--- src/rtl/serial_deframer.sv ---
// Start-bit framed serial receiver: LSB-first word assembly into a 2-entry output FIFO.
// Define SERIAL_DEFRAMER_PARITY_EN to add an even-parity bit between data and stop.
module serial_deframer #(
    parameter int WIDTH = 8
) (
    input  logic             clk,
    input  logic             rst,
    input  logic             bit_in,
    input  logic             bit_en,
    output logic [WIDTH-1:0] out_data,
    output logic             out_valid,
    input  logic             out_ready,
    output logic             frame_err,
    output logic             par_err,
    output logic             overflow,
    input  logic             ovf_clr
);

    localparam int CW = (WIDTH > 2) ? $clog2(WIDTH) : 1;

`ifdef SERIAL_DEFRAMER_PARITY_EN
    typedef enum logic [1:0] {S_IDLE, S_DATA, S_PAR, S_STOP} state_t;
`else
    typedef enum logic [1:0] {S_IDLE, S_DATA, S_STOP} state_t;
`endif

    state_t           state_q;
    logic [CW-1:0]    cnt_q;
    logic [WIDTH-1:0] sr_q;
    logic             ferr_q;
    logic [WIDTH-1:0] head_q, head_d;
    logic [WIDTH-1:0] tail_q, tail_d;
    logic [1:0]       fcnt_q, fcnt_d;
    logic             valid_q;
    logic             ovf_q, ovf_d;

    logic stop_smp, par_bad, good, pop, room, push, ovf_evt;

`ifdef SERIAL_DEFRAMER_PARITY_EN
    logic par_q;
    logic perr_q;
    assign par_bad = ^{sr_q, par_q};
    assign par_err = perr_q;
`else
    assign par_bad = 1'b0;
    assign par_err = 1'b0;
`endif

    assign stop_smp = bit_en && (state_q == S_STOP);
    assign good     = stop_smp && !bit_in && !par_bad;
    assign pop      = valid_q && out_ready;
    // A full FIFO still has room when its head leaves on the same edge.
    assign room     = (fcnt_q != 2'd2) || pop;
    assign push     = good && room;
    assign ovf_evt  = good && !room;

    assign out_data  = head_q;
    assign out_valid = valid_q;
    assign frame_err = ferr_q;
    assign overflow  = ovf_q;

    always_comb begin
        head_d = head_q;
        tail_d = tail_q;
        fcnt_d = fcnt_q;
        case ({push, pop})
            2'b10: begin
                if (fcnt_q == 2'd0) head_d = sr_q;
                else                tail_d = sr_q;
                fcnt_d = fcnt_q + 2'd1;
            end
            2'b01: begin
                head_d = tail_q;
                fcnt_d = fcnt_q - 2'd1;
            end
            2'b11: begin
                if (fcnt_q == 2'd1) begin
                    head_d = sr_q;
                end else begin
                    head_d = tail_q;
                    tail_d = sr_q;
                end
            end
            default: ;
        endcase
        ovf_d = ovf_evt ? 1'b1 : (ovf_clr ? 1'b0 : ovf_q);
    end

    always_ff @(posedge clk or negedge rst) begin
        if (!rst) begin
            state_q <= S_IDLE;
            cnt_q   <= '0;
            sr_q    <= '0;
            ferr_q  <= 1'b0;
`ifdef SERIAL_DEFRAMER_PARITY_EN
            par_q   <= 1'b0;
            perr_q  <= 1'b0;
`endif
        end else begin
            ferr_q <= stop_smp && bit_in;
`ifdef SERIAL_DEFRAMER_PARITY_EN
            perr_q <= stop_smp && !bit_in && par_bad;
`endif
            if (bit_en) begin
                case (state_q)
                    S_IDLE: begin
                        if (bit_in) begin
                            state_q <= S_DATA;
                            cnt_q   <= '0;
                        end
                    end
                    S_DATA: begin
                        sr_q[cnt_q] <= bit_in;
                        cnt_q       <= cnt_q + 1'b1;
                        if (cnt_q == CW'(WIDTH - 1)) begin
`ifdef SERIAL_DEFRAMER_PARITY_EN
                            state_q <= S_PAR;
`else
                            state_q <= S_STOP;
`endif
                        end
                    end
`ifdef SERIAL_DEFRAMER_PARITY_EN
                    S_PAR: begin
                        par_q   <= bit_in;
                        state_q <= S_STOP;
                    end
`endif
                    default: state_q <= S_IDLE;
                endcase
            end
        end
    end

    always_ff @(posedge clk or negedge rst) begin
        if (!rst) begin
            head_q  <= '0;
            tail_q  <= '0;
            fcnt_q  <= 2'd0;
            valid_q <= 1'b0;
            ovf_q   <= 1'b0;
        end else begin
            head_q  <= head_d;
            tail_q  <= tail_d;
            fcnt_q  <= fcnt_d;
            valid_q <= (fcnt_d != 2'd0);
            ovf_q   <= ovf_d;
        end
    end

endmodule

--- config.mk ---
export PLATFORM = ihp-sg13g2
export DESIGN_NAME = serial_deframer
export DESIGN_NICKNAME = d
export VERILOG_FILES = /design/src/rtl/serial_deframer.sv
export SDC_FILE = /design/constraint.sdc
export NUM_CORES = 1
export LEC_CHECK = 0
export BUFFER_PORTS_ARGS = -buffer_cell sg13g2_buf_1
export CAP_MARGIN = 20
export CORE_MARGIN = 18
export CORE_UTILIZATION = 55
export CTS_CLUSTER_DIAMETER = 40
export CTS_CLUSTER_SIZE = 7
export DETAILED_ROUTE_END_ITERATION = 10
export PLACE_DENSITY = 0.77
export SKIP_CTS_REPAIR_TIMING = 1
export SLEW_MARGIN = 20
export SYNTH_ARGS = -nofsm -noshare
export SYNTH_HDL_FRONTEND = slang
export SYNTH_SLANG_ARGS = --single-unit
--- constraint.sdc ---
create_clock -name clk -period 1.3 [get_ports clk]
set_input_delay 0.195 -clock clk [delete_from_list [all_inputs] [get_ports clk]]
set_output_delay 0.195 -clock clk [all_outputs]
set_load 0.03 [all_outputs]
Word-level counts from Yosys, hierarchy flattened
Cells that the tools add are included.
{ "word_totals": {"memories": 0, "in_bits": 6, "word_cells": 66, "rom_bits": 0, "reg_bits": 34, "latchBits": 0, "ram_bits": 0} }
{ "op_classes": {"bitwise": 0, "magnitude_cmp": 2, "div": 0, "mul": 0, "n_eq_ne": 13, "add_sub_neg": 3, "n_mux": 17, "shifts": 0, "n_reduce_logical": 22} }
{ "ops": {"columns": ["cell", "count"], "rows": [
  ["$mux 8", 4],
  ["$pmux 8 s3", 1],
  ["$pmux 8 s2", 1],
  ["$ne 2x2->1 const B", 6],
  ["$reduce_and 3->1", 3],
  ["$bwmux 8", 1],
  ["$pmux 2 s2", 2],
  ["$reduce_bool 2->1", 4],
  ["$logic_and 1x1->1", 7],
  ["$eq 2x1->1 const B", 3],
  ["$eq 2x2->1 const B", 3],
  ["$pmux 3 s2", 1],
  ["$logic_not 2->1", 2],
  ["$lt 3x4->1 const B", 1],
  ["$mux 2", 2],
  ["$reduce_and 2->1", 2],
  ["$add 3x1->3 const B", 1],
  ["$demux 1 s3", 1],
  ["$eq 3x3->1 const B", 1],
  ["$ge 3x1->1 const B", 1],
  ["$mux 1", 3],
  ["$mux 3", 1],
  ["$reduce_bool 3->1", 1],
  ["$add 2x1->2 const B", 1],
  ["other kinds (3)", 4]
]} }

Longest topological paths before layout
Gate-level depths: netlist (run 1).
{ "depth": {"ltp_word": 7, "ltp_mapped": 6, "mapped_depth_nobuf": 4} }

Worst setup path before layout (run 1)
Ideal clock, no wire load.
{ "synth_path": {"kind": "reg-to-reg", "startpoint": "reg valid_q, in the netlist out_valid", "endpoint": "reg tail_q[0]", "t_arrival_ps": 873, "setup_slack_ps": 309, "setup_time_ps": 118, "path_stages_with_launch": 6, "cell_sequence": "dfrbpq_1 > and2_1 > mux2_1 > or2_1 > buf_8 > mux2_1"} }
{ "synth_via": {"elab_chain_len": 6} }
{ "synth_rtl": {"columns": ["item", "line", "rtl"], "rows": [
  ["start: declaration", "34", "logic valid_q;"],
  ["start signal: assignment", "146", "valid_q <= (fcnt_d != 2'd0);"],
  ["$logic_and 1x1->1 *", "51", "assign pop = valid_q && out_ready;"],
  ["$logic_or 1x1->1", "53", "assign room = (fcnt_q != 2'd2) || pop;"],
  ["$logic_and 1x1->1", "54", "assign push = good && room;"],
  ["$eq 2x2->1", "66", "case ({push, pop})"],
  ["$ne 2x2->1 (no source line) / $reduce_bool 2->1 (equally long branches)", null, null],
  ["$reduce_and 3->1 (no source line)", null, null],
  ["end signal: assignment", "144", "tail_q <= tail_d;"],
  ["end: declaration", "32", "logic [WIDTH-1:0] tail_q, tail_d;"]
]} }
Mark *: on every way between the ends. The rest lies on a longest branch, timed or not.
A chain may end at the register's enable or synchronous reset.

Worst setup path in the final report (run 1)
{ "layout_path": {"startpoint": "reg state_q[1]", "endpoint": "reg head_q[5], in the netlist out_data[5]"} }
{ "layout_via": {"elab_chain_len": 7} }
{ "layout_rtl": {"columns": ["item", "line", "rtl"], "rows": [
  ["start: declaration", "27", "state_t state_q;"],
  ["start signal: assignment", "91", "state_q <= S_IDLE;"],
  ["start signal: assignment", "108", "state_q <= S_DATA;"],
  ["start signal: assignment", "119", "state_q <= S_STOP;"],
  ["$eq 2x2->1 *", "49", "assign stop_smp = bit_en && (state_q == S_STOP);"],
  ["$logic_and 1x1->1 *", "49", null],
  ["$logic_and 1x1->1 *", "50", "assign good = stop_smp && !bit_in && !par_bad;"],
  ["$logic_and 1x1->1 *", "54", null],
  ["$eq 2x2->1 / $eq 2x1->1 (equally long branches)", "66", null],
  ["$ne 2x2->1 (no source line) / $reduce_bool 3->1 (equally long branches)", null, null],
  ["$reduce_and 2->1 (no source line)", null, null],
  ["end signal: assignment", "137", "head_q <= '0;"],
  ["end signal: assignment", "143", "head_q <= head_d;"],
  ["end: declaration", "31", "logic [WIDTH-1:0] head_q, head_d;"]
]} }
Marked as above.

==> results of run 1 <==
stage by stage:
| step | cell area (sq um) | utilization, % | std cells |
|---|---|---|---|
| floorplan | 3260 | - | 182 |
| global placement | 3390 | 58.8 | 204 |
| detailed placement | 3390 | 58.8 | 204 |
| CTS | 3560 | 61.7 | 219 |
| global route | 3560 | 61.7 | 219 |
| finish | 3560 | 61.7 | 219 |
state kept, by name, indices dropped and copies added (netlist names):
name	count
tail_q	8
out_data	8
cnt_q	3
fcnt_q	2
state_q	2
sr_q	8
frame_err	1
out_valid	1
overflow	1
worst reg2reg max path, delay by kind of cell, from the launching register on:
family,cells,stage delay [ns]
simple gates,2,0.27
flops,1,0.22
buf+inv,2,0.35
compound gates,2,0.22
logic make-up (layout without fill, tap and decap cells):
| group | after synthesis | after routing | synth area share [%] |
|---|---|---|---|
| and+or+nand+nor | 63 | 63 | 18.4 |
| AOI/OAI and AO/OA | 44 | 44 | 13.6 |
| DFF | 34 | 34 | 51.1 |
| muxes | 19 | 19 | 10.6 |
| buffers and inverters | 19 | 56 | 5.18 |
| xor gates and xnor gates | 2 | 2 | 0.891 |
| other | 1 | 1 | 0.223 |
power by group through the flow:
stage / registers [mW] / logic (mW) / clock network (mW)
floorplan: 2.07 / 0.543 / 0
global placement: 2.07 / 0.703 / 0
detailed placement: 2.09 / 0.730 / 0
CTS: 2.08 / 0.736 / 0.530
global route: 2.11 / 0.806 / 0.578
finish: 2.07 / 0.740 / 0.515
area by class of cell:
cell class / count / area [sq um] / share of cell area [%]
Tie cell: 1 / 7.26 / 0.204
Timing Repair Buffer: 35 / 272 / 7.65
Clock inverter: 6 / 32.7 / 0.917
Clock buffer: 9 / 131 / 3.67
Inverter: 6 / 34.5 / 0.968
Multi-Input combinational cell: 128 / 1420 / 39.8
Sequential cell: 34 / 1670 / 46.8
cells in the mapped netlist (all sizes together):
library cell | count | area (sq um)
a21o | 2 | 25.4
a21oi | 9 | 81.6
a221oi | 1 | 14.5
a22oi | 17 | 184
and2 | 17 | 154
and3 | 1 | 12.7
buf | 13 | 134
dfrbpq | 34 | 1670
inv | 6 | 34.5
mux2 | 19 | 347
nand2 | 5 | 36.3
nand2b | 13 | 123
nand3 | 1 | 9.07
nand3b | 2 | 25.4
nand4 | 1 | 10.9
nor2 | 8 | 58.1
nor2b | 2 | 18.1
nor3 | 7 | 70.8
nor4 | 4 | 54.4
o21ai | 15 | 136
or2 | 1 | 9.07
or4 | 1 | 16.3
tielo | 1 | 7.26
xnor2 | 2 | 29.0
worst paths after layout:
check / to / from
setup reg to reg: out_data[5] / state_q[1]
setup / recovery: out_data[5] / state_q[1]
max in group asynchronous: out_data[5] / rst
hold / removal: overflow / ovf_clr
min in group asynchronous: frame_err / rst
hold reg to reg: overflow / overflow
per-layer routing:
metal / vias up / routed length [um]
Metal5: - / 0
Metal4: 0 / 302
Metal3: 50 / 2210
Metal2: 654 / 2700
Metal1: 741 / -
placed cells by master (no fill, tap or decap), types with 2 or more instances in the layout:
cell	Yosys	layout
dfrbpq_1	34	34
buf_1	8	33
mux2_1	18	18
and2_1	17	17
a22oi_1	17	17
o21ai_1	15	15
nand2b_1	12	12
inv_1	5	11
a21oi_1	9	9
buf_4	3	9
nor2_1	8	8
nor3_1	6	6
nand2_1	5	5
nor4_1	3	3
nand3b_1	2	2
xnor2_1	2	2
a21o_1	2	2
nor2b_1	2	2
==> impl_metrics.yaml, run 1 <==
yosys:
  yosysUniqueCellTypes: 32
  yosysWarnings: 1
  synth-seq-cells: 34
  synth_nets: 188
  avgSynthCellArea_sq_um: 17.9
  yosysSeqAreaShare_pct: 51.1
  syn_area_sq_um: 3260
  netlist_instances: 182
timing:
  worstMarginPinSlew_ns: 0.242
  slew_headroom_pct: 90.4
  period_share_pct: 91.4
  finalHoldViolations: 0
  fin_setup_tns_ns: 0
  fmax_mhz: 842
  rsz0062_at_grt: "no"
  period_needed_ns: 1.19
  finalWorstSetupSlack_ns: 0.112
  finalMaxSlewViolations: 0
  skew_ns: 0.00481
  whs_ns: 0.112
  fanout_violations: 0
  setup_viol: 0
setup_path:
  critical_path.startpoint_type: "flop"
  arrival_ns: 1.27
  worstPathMaxFanout: 8
  critPathMaxStageDelay_ns: 0.22
  required_ns: 1.39
  reg2reg_depth: 6
  critPathCaptureType: "flop"
  r2r_slack_ns: 0.11
  path_buf_inv: 2
  critPathKind: "flop to flop"
  path_cells: "nand3b_1 > buf_1 > nor3_2 > buf_1 > a22oi_1 > a22oi_1"
  worstSetupPathDepth: 6
  cp_slowest_cell: "dfrbpq_1"
  critPathTopFamily: "buffers and inverters"
power:
  seqPwrFrac_pct: 62.3
  p_sw_share_pct: 25.2
  vdd_drop_max_mv: 9.86
  cellPowerDensity_nw_per_um2: 935
  total_power_mw: 3.33
  p_leak_nw: 158
  p_switching_mw: 0.839
  power_frac_comb_pct: 22.2
  p_clk_share_pct: 15.5
  p_int_mw: 2.49
routing:
  drtPass1Iterations: 4
  wl_um: 5220
  drc: 0
  drt-vias-per-instance: 6.60
  ant_nets: 0
  vias: 1445
  wl_per_cell_um: 23.8
  drt-initial-drc-count: 104
die:
  initial_utilization_pct: 56.5
  tap_cells: 0
  die_h_um: 113
  die_x_um: 113
  pin_count: 18
  dieArea_sq_um: 12800
  core_area_sq_um: 5770
  core.rowCount: 20
global_routing:
  overflow: 0
  antenna_found_initial: 0
  grt_max_degree: 9
  track_usage_pct: 6.02
  gr-usage-metal3_pct: 8.32
  top_usage_layer: "Metal2"
  grt_pass1_wl_um: 8340
  grt_pass1_vias: 1399
  grt_use_metal4_pct: 0.572
  use_metal2_pct: 16.3
placement:
  gp_congestion: 0.455
  dp_slack_ns: 0.0561
  dp_hpwl_um: 4020
  portBuffers: 16
clock_tree:
  insertion_delay_ns: 0.22
  cts_max_path_buffers: 2
  path_clk_slew_ns: 0.04
  cts-root-buf: "buf_4"
  numClockSinks: 34
  cts_made_buffers: 9
  htree_levels: 3
  cts_tree: "done"
layout:
  area_delta_synth_final_pct: 9.24
  layout.nets: 221
  fill_cells: 289
  drive_above_1_share_pct: 7.76
  n_antenna_cell: 0
status:
  outcome: "complete, no violations"
worst_hold_path:
  holdPathStages: 2
  hp-class: "input pin to flop"
job:
  maxCapViolCount: 0
(Power assumes the default switching activity.)
==> run 2: changes to the inputs <==
==> constraint.sdc (replaced) <==
create_clock -name clk -period 1.28 [get_ports clk]
set_input_delay 0.192 -clock clk [delete_from_list [all_inputs] [get_ports clk]]
set_output_delay 0.192 -clock clk [all_outputs]
set_load 0.03 [all_outputs]
==> run 2 against run 1 <==
  * Clock power about the same
  * Wire length increased by 0.75%
  * Worst setup slack improved by 0.0050 ns
  * Largest cell class unchanged
  * Highest routed layer is now Metal5
==> impl_metrics.yaml, run 2 (same netlist as run 1, synthesis figures left out) <==
status:
  outcome: "complete, no violations"
placement:
  placed_cell_area_sq_um: 3410
  portBuffers: 16
  gp_congestion: 0.455
  dp_hpwl_um: 4040
layout:
  seq_area_sq_um: 1670
  multi_input_area_sq_um: 1420
  drive_above_1_share_pct: 8.18
  n_antenna_cell: 0
  final_util_pct: 61.9
  layout_commonest_cell: "dfrbpq_1"
  layout.nets: 222
  area_delta_synth_final_pct: 9.52
  mostFrequentLayoutCells: "dfrbpq_1 (34), buf_1 (33), mux2_1 (18)"
  fill_cells: 305
  stdcell_area_sq_um: 3570
timing:
  fanout_violations: 0
  finalHoldViolations: 0
  fmax_mhz: 860
  rsz0062_at_grt: "no"
  skew_ns: 0.00257
  period_needed_ns: 1.16
  worstMarginPinSlew_ns: 0.229
  slew_headroom_pct: 90.9
  period_share_pct: 90.8
  fin_setup_tns_ns: 0
  finalMaxSlewViolations: 0
  setup_viol: 0
setup_path:
  critPathKind: "flop to flop"
  critical_path.startpoint_type: "flop"
  critPathCaptureType: "flop"
  required_ns: 1.37
  arrival_ns: 1.26
  worstPathMaxFanout: 8
clock_tree:
  htree_levels: 3
  path_clk_slew_ns: 0.04
  cts_max_path_buffers: 2
  cts-root-buf: "buf_4"
  cts_made_buffers: 9
  numClockSinks: 34
  insertion_delay_ns: 0.22
  cts_tree: "done"
global_routing:
  grt_pass1_wl_um: 8800
  grt_pass1_vias: 1471
  overflow: 0
  grt_max_degree: 9
  antenna_found_initial: 0
  track_usage_pct: 6.24
power:
  p_leak_nw: 154
  cellPowerDensity_nw_per_um2: 946
  vdd_drop_max_mv: 5.65
routing:
  drt-initial-drc-count: 73
  wl_metal3_um: 2200
  ant_nets: 0
  vias: 1435
  drt-vias-per-instance: 6.52
  drc: 0
  routed-wl-metal4_um: 259
  wl_um: 5260
  drtPass1Iterations: 4
  wl_metal2_um: 2780
  wl_per_cell_um: 23.9
worst_hold_path:
  hp-class: "input pin to flop"
job:
  maxCapViolCount: 0
die:
  dieArea_sq_um: 12800
  tap_cells: 0
  core_area_sq_um: 5770
  initial_utilization_pct: 56.5
  die_h_um: 113
  core.rowCount: 20
  die_x_um: 113
  pin_count: 18
[run 2: changes by cell type in the layout (fill, tap and decap cells not counted)]
cell and delta:
buf_2 +1
[run 2: worst max-delay path: stages, from the launching register on]
cell and delay [ns]:
dfrbpq_1 0.22, nand3b_1 0.14, buf_1 0.16, or4_2 0.30, o21ai_1 0.14, a22oi_1 0.08
[run 2: final timing paths]
check | start | end | slack, ns | cells after the start
setup / recovery | state_q[1] | out_data[6] | 0.12 | 5
hold / removal | ovf_clr | overflow | 0.12 | 2
setup reg to reg | state_q[1] | out_data[6] | 0.12 | 5
hold reg to reg | overflow | overflow | 0.30 | 2
max in group asynchronous | rst | tail_q[7] | 0.66 | 3
min in group asynchronous | rst | out_valid | 0.25 | 1
[run 2: power breakdown]
group / switching (mW) / total [mW] / internal (mW)
registers: 0.213 / 2.11 / 1.90
clock network: 0.243 / 0.514 / 0.271
logic: 0.391 / 0.751 / 0.360
[run 2: metrics by stage]
stage	power (mW)	setup slack, ns	cells	hold slack, ns
final	3.38	0.117	220	0.117
after detailed placement	2.87	0.0645	205	0.292
after floorplan	2.65	0.289	182	0.273
after CTS	3.39	0.129	220	0.113
after global routing	3.57	0.0338	220	0.102
after global placement	2.82	0.109	205	0.277
[run 2: area by class of cell]
cell class,count,area share (%)
clock inverter,6,0.915
sequential,34,46.7
inverter,6,0.966
clock buffer,9,3.66
timing repair buffer,36,7.88
multi-input combinational,128,39.7
tie,1,0.203
[run 2: per-layer routing]
metal	global-route usage (%)	vias up	part of all wire [%]
Metal5	0	-	0.38
Metal1	-	740	-
Metal4	0.458	2	4.9
Metal2	16.1	644	53
Metal3	9.32	49	42
